### config.mk
export PLATFORM = asap7
export DESIGN_NAME = fft_peak_detector
export DESIGN_NICKNAME = d
export VERILOG_FILES = /design/src/rtl/fft_pkg.sv /design/src/rtl/peak_compare_reg.sv /design/src/rtl/fft_peak_detector.sv
export SDC_FILE = /design/constraint.sdc
export NUM_CORES = 1
export LEC_CHECK = 0
export ABC_AREA = 1
export BUFFER_PORTS_ARGS = -buffer_cell BUFx4_ASAP7_75t_R
export CORE_MARGIN = 2.5
export CORE_UTILIZATION = 47
export CORNER = TC
export DETAILED_ROUTE_END_ITERATION = 8
export PLACE_DENSITY_LB_ADDON = 0.12
export SLEW_MARGIN = 20
export SYNTH_ARGS = -nofsm -noshare
export SYNTH_HDL_FRONTEND = slang
export SYNTH_HIERARCHICAL = 1
export SYNTH_MINIMUM_KEEP_SIZE = 0
export SYNTH_SLANG_ARGS = --single-unit
### constraint.sdc
# times in ps, capacitances in fF
create_clock -name clk -period 880 [get_ports clk]
set_clock_uncertainty 5 [all_clocks]
set_input_delay 220 -clock clk [delete_from_list [all_inputs] [get_ports clk]]
set_output_delay 220 -clock clk [all_outputs]
set_load 3 [all_outputs]
### src/rtl/fft_pkg.sv
// Shared FFT-path definitions: default stream widths and peak-detector state encoding.
package fft_pkg;

  localparam int unsigned MAG_W  = 32;
  localparam int unsigned N_BINS = 64;
  localparam int unsigned IDX_W  = 6;

  typedef enum logic {
    ST_SCAN = 1'b0,
    ST_HOLD = 1'b1
  } pd_state_e;

endpackage

### src/rtl/peak_compare_reg.sv
// Running-maximum register pair: holds the largest magnitude seen so far and its bin index.
module peak_compare_reg
  import fft_pkg::*;
#(
  parameter int unsigned MAG_W = fft_pkg::MAG_W,
  parameter int unsigned IDX_W = fft_pkg::IDX_W
) (
  input  logic             clk,
  input  logic             rst_n,
  input  logic             clr,
  input  logic             en,
  input  logic [MAG_W-1:0] cand_mag,
  input  logic [IDX_W-1:0] cand_idx,
  output logic [MAG_W-1:0] nxt_max_c,
  output logic [IDX_W-1:0] nxt_idx_c
);

  logic [MAG_W-1:0] max_q, max_d;
  logic [IDX_W-1:0] idx_q, idx_d;

  // Strictly-greater update so ties keep the earlier (lower) index.
  always_comb begin
    nxt_max_c = max_q;
    nxt_idx_c = idx_q;
    if (en && (cand_mag > max_q)) begin
      nxt_max_c = cand_mag;
      nxt_idx_c = cand_idx;
    end
    max_d = clr ? '0 : nxt_max_c;
    idx_d = clr ? '0 : nxt_idx_c;
  end

  always_ff @(posedge clk or negedge rst_n) begin
    if (!rst_n) begin
      max_q <= '0;
      idx_q <= '0;
    end else begin
      max_q <= max_d;
      idx_q <= idx_d;
    end
  end

endmodule

### src/rtl/fft_peak_detector.sv
// Scans one frame of FFT magnitudes and reports the largest bin on a valid/ready result port.
module fft_peak_detector
  import fft_pkg::*;
#(
  parameter int unsigned     MAG_W   = fft_pkg::MAG_W,
  parameter int unsigned     N_BINS  = fft_pkg::N_BINS,
  parameter int unsigned     IDX_W   = fft_pkg::IDX_W,
  parameter bit              SKIP_DC = 1'b1,
  parameter logic [MAG_W-1:0] THRESH = MAG_W'(32'h0000_0100)
) (
  input  logic             clk,
  input  logic             rst,
  input  logic             mag_valid,
  output logic             mag_ready,
  input  logic [MAG_W-1:0] mag_data,
  input  logic             mag_last,
  output logic             peak_valid,
  input  logic             peak_ready,
  output logic [IDX_W-1:0] peak_bin,
  output logic [MAG_W-1:0] peak_mag,
  output logic             peak_found,
  output logic             frame_err
);

  pd_state_e        state_q, state_d;
  logic [IDX_W-1:0] bin_cnt_q, bin_cnt_d;
  logic             mag_ready_q, mag_ready_d;
  logic             peak_valid_q, peak_valid_d;
  logic [IDX_W-1:0] peak_bin_q, peak_bin_d;
  logic [MAG_W-1:0] peak_mag_q, peak_mag_d;
  logic             peak_found_q, peak_found_d;
  logic             frame_err_q, frame_err_d;

  logic             accept_c;
  logic             last_bin_c;
  logic             frame_end_c;
  logic             cmp_en_c;
  logic [MAG_W-1:0] run_max_nxt_c;
  logic [IDX_W-1:0] run_idx_nxt_c;

  assign accept_c    = mag_valid & mag_ready_q;
  assign last_bin_c  = (bin_cnt_q == IDX_W'(N_BINS - 1));
  assign frame_end_c = accept_c & (mag_last | last_bin_c);
  assign cmp_en_c    = accept_c & ((bin_cnt_q != '0) | (SKIP_DC == 1'b0));

  // Final beat is folded into the comparison and the running max cleared on the same edge.
  peak_compare_reg #(
    .MAG_W (MAG_W),
    .IDX_W (IDX_W)
  ) u_cmp (
    .clk       (clk),
    .rst_n     (rst),
    .clr       (frame_end_c),
    .en        (cmp_en_c),
    .cand_mag  (mag_data),
    .cand_idx  (bin_cnt_q),
    .nxt_max_c (run_max_nxt_c),
    .nxt_idx_c (run_idx_nxt_c)
  );

  always_comb begin
    state_d      = state_q;
    bin_cnt_d    = bin_cnt_q;
    peak_valid_d = peak_valid_q;
    peak_bin_d   = peak_bin_q;
    peak_mag_d   = peak_mag_q;
    peak_found_d = peak_found_q;
    frame_err_d  = frame_err_q;
    unique case (state_q)
      ST_SCAN: begin
        if (accept_c) begin
          bin_cnt_d = bin_cnt_q + IDX_W'(1);
        end
        if (frame_end_c) begin
          bin_cnt_d    = '0;
          peak_mag_d   = run_max_nxt_c;
          peak_bin_d   = run_idx_nxt_c;
          peak_found_d = (run_max_nxt_c >= THRESH);
          frame_err_d  = mag_last ^ last_bin_c;
          peak_valid_d = 1'b1;
          state_d      = ST_HOLD;
        end
      end
      ST_HOLD: begin
        if (peak_valid_q && peak_ready) begin
          peak_valid_d = 1'b0;
          state_d      = ST_SCAN;
        end
      end
    endcase
    // Ready follows the next state only, so peak_ready never reaches mag_ready combinationally.
    mag_ready_d = (state_d == ST_SCAN);
  end

  always_ff @(posedge clk or negedge rst) begin
    if (!rst) begin
      state_q      <= ST_SCAN;
      bin_cnt_q    <= '0;
      mag_ready_q  <= 1'b0;
      peak_valid_q <= 1'b0;
      peak_bin_q   <= '0;
      peak_mag_q   <= '0;
      peak_found_q <= 1'b0;
      frame_err_q  <= 1'b0;
    end else begin
      state_q      <= state_d;
      bin_cnt_q    <= bin_cnt_d;
      mag_ready_q  <= mag_ready_d;
      peak_valid_q <= peak_valid_d;
      peak_bin_q   <= peak_bin_d;
      peak_mag_q   <= peak_mag_d;
      peak_found_q <= peak_found_d;
      frame_err_q  <= frame_err_d;
    end
  end

  assign mag_ready  = mag_ready_q;
  assign peak_valid = peak_valid_q;
  assign peak_bin   = peak_bin_q;
  assign peak_mag   = peak_mag_q;
  assign peak_found = peak_found_q;
  assign frame_err  = frame_err_q;

endmodule

# Word-level counts from Yosys, hierarchy flattened
# Index checks and enable logic that the tools add are counted.
# word_totals
regBits,87
latchBits,0
ram_bits,0
mem_bits_ro,0
input_bits,37
out_inout_bits,42
elab_cells,42
n_memories,0
# op_classes
n_addsub,1
n_mul,0
div,0
order_cmp,2
eq_ne,3
shift,0
n_mux,12
bitwise,7
reduce_logical,7
# op_table
cell,count
32-bit 2-to-1 mux,2
"32-bit by 9-bit >= comparator with 1-bit output, second input constant",1
32-bit > comparator,1
6-bit 2-to-1 mux,4
"6-bit by 1-bit adder with 6-bit output, second input constant",1
"6-bit equality test, second input constant",1
2-bit AND reduction,3
6-bit nonzero test,1
1-bit 2-to-1 mux,4
"2-bit by 1-bit != test with 1-bit output, second input constant",2
1-bit one-hot mux with 2 select lines,2
1-bit bitwise AND,3
1-bit logical AND,2
1-bit inverter,2
2-bit nonzero test,1
1-bit OR,1
1-bit XOR,1

# Logic depth before layout (Yosys ltp)
# Gate-level depths: netlist of the first run.
# logic_depth
ltp_word,6
ltp_mapped,19
ltp_nobuf,17

# Modules after synthesis
# The synthesis of the first run kept the hierarchy.
# by_module_without_submodules
module,instances,cells_each,area_each_um2,seq_area_each_um2
peak_compare_reg,1,435,55.054,14.405
fft_peak_detector,1,254,39.381,18.575

# Least setup slack after synthesis of the first run
# OpenSTA, ideal clock, no wires.
# synth_timing
kind,input port to flip-flop
start,input mag_data[21]
end,"register peak_found_q, in the netlist peak_found"
setup_time_ps,23.9
arrival_time_ps,533.0
slack_ps,318.1
path_stages,18
cell_sequence,OR2x2 -> NAND2x1 -> NOR2x1 -> NAND2x1 -> NOR2x2 -> NAND2x1 -> AOI21x1 -> OAI21x1 -> BUFx6f -> BUFx12f -> NAND2x2 -> NAND2x1 -> NOR2x1 -> NAND2x1 -> NOR2x1 -> NAND2x1 -> NOR2x1 -> AOI21x1
# synth_via
elab_chain_len,4
# synth_lines
element,line_no,source
start: declaration,fft_peak_detector.sv:15,"input logic [MAG_W-1:0] mag_data,"
32-bit > comparator,peak_compare_reg.sv:25,if (en && (cand_mag > max_q)) begin
1-bit logical AND,peak_compare_reg.sv:25,
32-bit 2-to-1 mux,peak_compare_reg.sv:25,
net run_max_nxt_c[20],fft_peak_detector.sv:38,logic [MAG_W-1:0] run_max_nxt_c;
32-bit by 9-bit >= comparator with 1-bit output,fft_peak_detector.sv:78,peak_found_d = (run_max_nxt_c >= THRESH);
end signal: assignment,fft_peak_detector.sv:112,peak_found_q <= peak_found_d;
end: declaration,fft_peak_detector.sv:31,"logic peak_found_q, peak_found_d;"
# The timed path passes the listed nets, and every way through them passes these cells.
# A chain may end at the register's enable or synchronous reset.

# Final worst setup path of the first run
# layout_timing
start,input mag_data[13]
end,"register peak_found_q, in the netlist peak_found"
# Same word-level chain as after synthesis.

==> impl_metrics.yaml, run 1 <==
finish:
  n_antenna_cell: 0
  most-common-layout-cells: "INVx1, NAND2x1, DFFASRHQNx1, TIEHIx1, BUFx4"
  final_layout_size_suffix_gt1_share_pct: 25.0
  fillers: 1067
  fin_cells: 955
  final_cell_area_um2: 109
  finalNetCount: 885
  final_common_cell: "INVx1"
  area.growth.synth_to_final_pct: 15.7
sta:
  drv_slew: 0
  fin_ws_ps: 285
  worst_pin_slew_ps: 204
  period_share_pct: 67.7
  hold_viol_final: 0
  slew_headroom_pct: 36.1
  rsz0062_at_grt: "no"
  setup_viol: 0
  fin_crit_ps: 595
  max_freq_mhz: 1680
  fin_tns_setup_ps: 0
grt:
  m2_usage_pct: 13.8
  grt_util_m4_pct: 1.67
  grt.overflow.total: 0
  top_usage_layer: "M2"
  grt_max_degree: 88
  gr-usage-all-layers_pct: 6.16
  grt.m3_usage_pct: 12.4
  grt_pass1_wl_um: 2950
  grt_pass1_vias: 5889
setup_path:
  reg2reg_from: "u_cmp/max_q[13]"
  start_kind: "input port"
  critPathMaxFanout: 26
  end_kind: "flip-flop"
  critPathArrivalTime_ps: 636
  critPathKind: "input port to flip-flop"
  crit_start: "mag_data[13]"
  cp.required_ps: 921
  reg2reg_slack_ps: 383
clock_tree:
  numCtsBuffers: 9
  cts_sinks: 87
  root_buffer: "BUFx4"
  clkLatencyLatePin_ps: 67
  cts_setup_buffers: 0
  htree_levels: 3
  hold_buffers: 0
  clk_pin_slew_ps: 26
  clk_path_buf_depth: 2
  post_cts_resized: 0
  cts_tree: "done"
detailed_routing:
  drt_iter0_drc: 82
  drt-total-wl_um: 1830
  drcViolationCount: 0
  ant_nets: 0
  wl_per_cell_um: 1.92
  num_vias: 5950
  drtPass1Iterations: 4
  viasPerCell: 6.23
pwr:
  power_mw: 0.660
  power_density_nw_per_um2: 6040
  leakage_nw: 78.6
  max-vdd-ir-drop_mv: 1.68
min_path:
  hold_path.class: "flip-flop to flip-flop"
  worst_hold_startpoint: "peak_mag[16]"
yosys:
  avgSynthCellArea_um2: 0.137
  ys_warn_count: 33
  async_flop_share_pct: 100
  ys_seq_elements: 87
  yosysSeqAreaShare_pct: 34.9
  synthDominantCellAreaShare_pct: 34.9
  synth_area_um2: 94.4
  synth_xor_area_share_pct: 4.42
  synth_fa_ha_area_share_pct: 0.278
  synth_cell_types: 31
  synth_comb_area_leader: "simple AND/OR/NAND/NOR gates"
  dominantRegCellSynth: "DFFASRHQNx1"
  synthTopCellsByArea: "DFFASRHQNx1, NAND2x1, NAND3x1, AOI21x1, OAI21x1"
  synth_compound_gate_area_share_pct: 16.3
  syn_inst: 689
  yosys.area_share.simple_pct: 34.0
  synth_area_leader_cell: "DFFASRHQNx1"
place:
  dp_hpwl_um: 1410
  dp_cells: 937
  io_buffers: 78
  dp_slack_ps: 217
  placed_area_um2: 106
  routabilityCongestion: 0.577
floorplanning:
  fp.coreArea_um2: 194
  dieWidth_um: 19.2
  initial_utilization_pct: 48.7
  chipHeight_um: 19.2
  die_area_um2: 368
  row_count: 51
  ioPinCount: 79
outcome:
  status: "finished clean"
flow_run:
  cap_violations: 0
==> cells in the mapped netlist (all sizes together) (4+ instances only) <==
master	number
AO21	5
INV	126
XNOR2	14
OAI21	59
XOR2	12
AOI21	59
NOR3	4
BUF	26
AND2	12
NAND3	45
NAND2	160
AOI22	5
DFFASRHQN	87
NOR2	60
==> worst max-delay path: stages <==
cell and delay (ps):
BUFx4 27, NOR2x2 16, NOR2x1 21, INVx1 15
NOR3x1 25, NAND2x2 23, NOR2x2 16, INVx1 12
OAI21x1 11, AOI21x1 16, BUFx3 72, NAND2x2 22
NAND2x1 25, NOR2x1 21, NAND2x1 21, NOR2x1 17
NAND2x1 17, NOR2x1 13, AOI21x1 13
==> where the power goes <==
group,switching (mW),internal [mW]
registers,0.0382,0.153
logic,0.239,0.150
clock network,0.0425,0.0364
==> cell type report <==
| type | instances | area [µm²] | area share [%] |
|---|---|---|---|
| Multi-Input combinational cell | 448 | 52.0 | 47.6 |
| Sequential cell | 87 | 33.0 | 30.2 |
| Timing Repair Buffer | 89 | 9.97 | 9.12 |
| Inverter | 126 | 5.66 | 5.18 |
| Tie cell | 87 | 3.81 | 3.48 |
| Tap cell | 102 | 2.97 | 2.72 |
| Clock buffer | 13 | 1.65 | 1.51 |
| Clock inverter | 3 | 0.277 | 0.253 |
==> path summary, 6_finish.rpt <==
path | to | cells past startpoint
hold / removal | peak_mag[16] | 1
max in group asynchronous | u_cmp/max_q[31] | 3
setup / recovery | peak_found | 19
hold reg to reg | peak_mag[16] | 1
setup reg to reg | peak_found | 18
min in group asynchronous | peak_mag[19] | 1
==> through the flow <==
stage | util [%] | hold WS, ps
after floorplan | - | 49.9
after global placement | 54.6 | 51.6
after detailed placement | 54.9 | 51.8
after CTS | 55.9 | 50.9
after global routing | 56.3 | 52.0
final | 56.3 | 50.5
==> registers in the layout, summed over array words and instances (netlist names) <==
register and flops:
u_cmp/max_q 32, state_q 1, peak_bin 6, peak_mag 32, frame_err 1, u_cmp/idx_q 6
bin_cnt_q 6, peak_valid 1, peak_found 1, mag_ready 1
==> routing by layer <==
| layer | vias to the layer above | part of all wire [%] | wire [µm] |
|---|---|---|---|
| M1 | 2341 | - | - |
| M2 | 3354 | 41 | 755 |
| M3 | 199 | 49 | 898 |
| M4 | 56 | 5.7 | 105 |
| M5 | 0 | 4.1 | 75 |
| M6 | 0 | 0 | 0 |
| M7 | - | 0 | 0 |
==> cell families (layout without fill, tap and decap cells) <==
logic type      count (synthesis)  count (layout)
other cells                     2              87
buf+inv                       152             231
flops                          87              87
simple gates                  288             288
fa+ha+maj                       2               2
xor+xnor                       26              26
compound gates                132             132
No activity file was read; power rests on OpenSTA's default activity.
==> run 2: changes to the inputs <==
clock period = 520 ps   (was 880 ps; I/O delays follow)
==> run 2 against run 1 <==
Compared with the run above:
- non-clock buffer count is 12 higher
- power is 71% higher
- setup slack worse by 220 ps
- wire length is 1.3% higher
- cell count is 1.3% higher
- count of clock-buffer cells in the layout is 1 lower
- sequential share of layout area is 0.28 points lower
- largest cell class unchanged
- register-to-register slack worse by 320 ps
- largest power group unchanged
- final area is 0.92% higher
- die area stayed put
- flip-flop and latch count stayed put
==> impl_metrics.yaml, run 2 (synthesized netlist as in run 1, its figures left out) <==
outcome:
  status: "finished clean"
clock_tree:
  post_cts_resized: 0
  clkLatencyLatePin_ps: 67
  cts_setup_buffers: 0
  cts_tree: "done"
  root_buffer: "BUFx4"
  cts_sinks: 87
  clk_path_buf_depth: 2
  numCtsBuffers: 9
  clk_pin_slew_ps: 28
  htree_levels: 3
  hold_buffers: 0
sta:
  max_freq_mhz: 2170
  fin_crit_ps: 460
  fin_tns_setup_ps: 0
  slew_headroom_pct: 31.3
  hold_viol_final: 0
  setup_viol: 0
  drv_slew: 0
  period_share_pct: 88.5
  rsz0062_at_grt: "no"
  worst_pin_slew_ps: 220
place:
  routabilityCongestion: 0.564
  io_buffers: 78
  dp_cells: 949
  dp_hpwl_um: 1410
detailed_routing:
  drt_iter0_drc: 76
  drcViolationCount: 0
  num_vias: 6033
  wl_per_cell_um: 1.92
  viasPerCell: 6.24
  drt-total-wl_um: 1860
  drtPass1Iterations: 4
  ant_nets: 0
setup_path:
  start_kind: "input port"
  critPathArrivalTime_ps: 500
  critPathMaxFanout: 18
  end_kind: "flip-flop"
  setup.worst_path.end: "peak_found"
  cp.required_ps: 560
  worst-r2r-cell-count: 17
  reg2reg_from: "u_cmp/max_q[13]"
  crit_start: "mag_data[13]"
  reg2reg_slack_ps: 67
  r2r-end: "peak_found"
  critPathKind: "input port to flip-flop"
grt:
  grt_util_m4_pct: 1.76
  top_usage_layer: "M2"
  grt_pass1_wl_um: 2940
  gr-usage-all-layers_pct: 6.19
  grt_max_degree: 88
  grt_pass1_vias: 5824
  grt.overflow.total: 0
  grt.m3_usage_pct: 12.5
  m2_usage_pct: 13.5
floorplanning:
  fp.coreArea_um2: 194
  chipHeight_um: 19.2
  ioPinCount: 79
  dieWidth_um: 19.2
  die_area_um2: 368
  row_count: 51
  initial_utilization_pct: 48.7
finish:
  finalNetCount: 897
  final_common_cell: "INVx1"
  seq_area_um2: 33.0
  final_layout_size_suffix_gt1_share_pct: 26.0
  multi_input_area_um2: 52.0
  most-common-layout-cells: "INVx1, NAND2x1, DFFASRHQNx1, TIEHIx1, BUFx4"
  fin_cells: 967
  n_antenna_cell: 0
  fillers: 1046
  area.growth.synth_to_final_pct: 16.8
flow_run:
  cap_violations: 0
pwr:
  max-vdd-ir-drop_mv: 2.91
  power_density_nw_per_um2: 10200
  leakage_nw: 80.5
min_path:
  hold_path.class: "flip-flop to flip-flop"
  whs_path_depth: 1
run 2: critical path, cell delays in order:
cell and delay, ps:
BUFx4 27, NOR2x2 16, NOR2x1 20, INVx1 16, NOR3x1 26, NAND2x2 22, NOR2x2 16, INVx1 13
OAI21x1 13, AOI21x1 22, BUFx6f 40, NAND2x1 24, NAND2x1 22, NOR2x1 15, AND2x2 25, NAND3x1 14
NOR2x1 16, AOI21x1 13
run 2: how the worst min path moves through the flow:
stage	from	end	slack, ps
floorplan	peak_bin[0]	peak_bin[0]	50
global placement	peak_mag[7]	peak_mag[7]	51
detailed placement	peak_mag[1]	peak_mag[1]	52
CTS	peak_mag[1]	peak_mag[1]	51
global route	peak_mag[10]	peak_mag[10]	52
finish	peak_mag[10]	peak_mag[10]	50
run 2: metrics by stage:
stage	power (mW)	worst slack (ps)	area, µm²	util (%)	hold slack [ps]
finish	1.13	60.0	110	56.8	50.3
global route	1.18	50.2	110	56.8	51.7
CTS	1.14	69.8	110	56.4	50.6
detailed placement	1.01	-3.55	108	55.6	51.6
global placement	1.00	2.31	107	55.3	51.4
floorplan	0.890	48.1	98.2	-	49.9
run 2: report_power, final:
group / internal, mW / leakage (nW) / total [mW] / switching (mW)
Clock: 0.0513 / 2.07 / 0.123 / 0.0722
Sequential: 0.259 / 13.5 / 0.323 / 0.0644
Combinational: 0.273 / 64.9 / 0.682 / 0.409
Total: 0.583 / 80.5 / 1.13 / 0.546
run 2: area by class of cell:
cell class	count	share of cell area (%)
multi-input combinational	448	47.1
clock inverter	4	0.304
sequential	87	29.9
timing repair buffer	101	10.2
inverter	126	5.13
tap	102	2.70
tie	87	3.45
clock buffer	12	1.24
run 2: layer usage:
metal / vias to the layer above / share of wire (%) / routed length [µm]
M4: 55 / 6.0 / 112
M1: 2365 / - / -
M5: 0 / 5.0 / 92
M2: 3382 / 39 / 732
M3: 231 / 50 / 921
M7: - / 0 / 0
M6: 0 / 0 / 0
==> run 3: changes to the inputs <==
CELL_PAD_IN_SITES_DETAIL_PLACEMENT = 2   (was unset)
CELL_PAD_IN_SITES_GLOBAL_PLACEMENT = 2   (was unset)
CORE_UTILIZATION = 36   (was 47)
==> run 3 against run 2 <==
Compared with the run above:
- first-iteration DRC count rose by 51%
- flip-flop and latch count did not move
- clock power rose by 11%
- maximum frequency fell by 1.9%
- register-to-register slack got worse by 14 ps
- cell count rose by 2.5%
==> impl_metrics.yaml, run 3 (synthesized netlist as in run 1, its figures left out) <==
outcome:
  status: "finished clean"
clock_tree:
  post_cts_resized: 0
  htree_levels: 3
  hold_buffers: 0
  root_buffer: "BUFx4"
  clk_pin_slew_ps: 28
  clkLatencyLatePin_ps: 67
  clk_path_buf_depth: 2
  numCtsBuffers: 9
  cts_sinks: 87
  cts_setup_buffers: 0
  cts_tree: "done"
finish:
  final_cell_area_um2: 111
  most-common-layout-cells: "INVx1, NAND2x1, DFFASRHQNx1, TIEHIx1, BUFx4"
  n_antenna_cell: 0
  final_common_cell: "INVx1"
  fin_util_pct: 43.3
  final_layout_size_suffix_gt1_share_pct: 26.7
  area.growth.synth_to_final_pct: 18.0
  finalNetCount: 905
floorplanning:
  fp.coreArea_um2: 257
  dieWidth_um: 21.2
  die_area_um2: 449
  chipHeight_um: 21.2
  initial_utilization_pct: 36.7
  row_count: 59
  ioPinCount: 79
place:
  dp_slack_ps: -9.45
  routabilityCongestion: 0.530
  dp_hpwl_um: 1690
  placed_area_um2: 109
  io_buffers: 78
detailed_routing:
  ant_nets: 0
  num_vias: 6010
  drcViolationCount: 0
  wl_per_cell_um: 2.21
  drt-total-wl_um: 2190
  drt_iter0_drc: 115
  drtPass1Iterations: 4
  viasPerCell: 6.06
setup_path:
  path_cells: "BUFx4, NOR2x2, NOR2x1, INVx1, NOR3x1, NAND2x2, NOR2x2, INVx1, OAI21x1, AOI21x1, BUFx10, NAND2x1, NAND2x1, NOR2x1, AND2x2, NAND3x1, NOR2x1, AOI21x1"
  critPathMaxFanout: 19
  start_kind: "input port"
  critPathArrivalTime_ps: 510
  critical_path.max_stage_delay_ps: 34
  critPathKind: "input port to flip-flop"
  end_kind: "flip-flop"
  cp_slowest_cell: "BUFx10"
  cp_common_cell: "NOR2x1"
  cp.required_ps: 561
sta:
  period_share_pct: 90.2
  rsz0062_at_grt: "no"
  slew_headroom_pct: 58.3
  worst_pin_slew_ps: 133
  setup_viol: 0
  fin_crit_ps: 469
  drv_slew: 0
  fin_ws_ps: 50.9
  hold_viol_final: 0
  fin_tns_setup_ps: 0
  max_freq_mhz: 2130
grt:
  grt_pass1_vias: 6402
  grt.overflow.total: 0
  gr-usage-all-layers_pct: 6.01
  grt_max_degree: 88
  grt_pass1_wl_um: 3500
pwr:
  leakage_nw: 81.2
  max-vdd-ir-drop_mv: 2.71
  power_density_nw_per_um2: 10300
min_path:
  hold_path.class: "flip-flop to flip-flop"
flow_run:
  cap_violations: 0
-- run 3: changes by cell type in the layout (fill, tap and decap cells not counted), sizes merged --
| cell | change |
|---|---|
| BUF | +8 |
-- run 3: power by group --
| part | switching (mW) | leakage, nW | internal [mW] | total, mW |
|---|---|---|---|---|
| clock | 0.0776 | 2.46 | 0.0588 | 0.136 |
| sequential | 0.0659 | 13.5 | 0.258 | 0.324 |
| combinational | 0.414 | 65.2 | 0.273 | 0.688 |
-- run 3: area by class of cell --
| cell class | count | area (µm²) |
|---|---|---|
| clock buffer | 12 | 1.50 |
| clock inverter | 4 | 0.423 |
| fill | 1608 | 146 |
| inverter | 126 | 5.66 |
| multi-input combinational | 448 | 52.0 |
| sequential | 87 | 33.0 |
| tap | 118 | 3.44 |
| tie | 87 | 3.81 |
| timing repair buffer | 109 | 11.7 |
-- run 3: path summary, 6_finish.rpt --
kind                                       from              end  slack (ps)  cells past startpoint
worst max-delay path               mag_data[13]       peak_found          51                     18
worst min-delay path               peak_mag[15]     peak_mag[15]          50                      1
worst max register to register  u_cmp/max_q[13]       peak_found          54                     17
worst min register to register     peak_mag[15]     peak_mag[15]          50                      1
max in group asynchronous                   rst   u_cmp/idx_q[1]         332                      3
min in group asynchronous                   rst  u_cmp/max_q[18]          59                      1
-- run 3: worst max-delay path: cells and delay by family --
kind / cells / cell delay, ps
simple gates: 11 / 220
compound gates: 3 / 45
buf+inv: 4 / 90
-- run 3: per-stage QoR --
step           std cells  power [mW]  hold slack, ps
2_1_floorplan        774       0.890            49.9
3_3_place_gp         973        1.01            51.4
3_5_place_dp         973        1.03            52.0
4_1_cts              989        1.16            50.7
5_1_grt              991        1.21            51.9
6_report             991        1.15            50.2
-- run 3: per-layer routing --
layer / GRT usage [%] / wire [µm]
M7: 0 / 0
M6: 0 / 0
M5: 1.62 / 71
M4: 2.01 / 122
M3: 12.8 / 1110
M2: 12.7 / 882
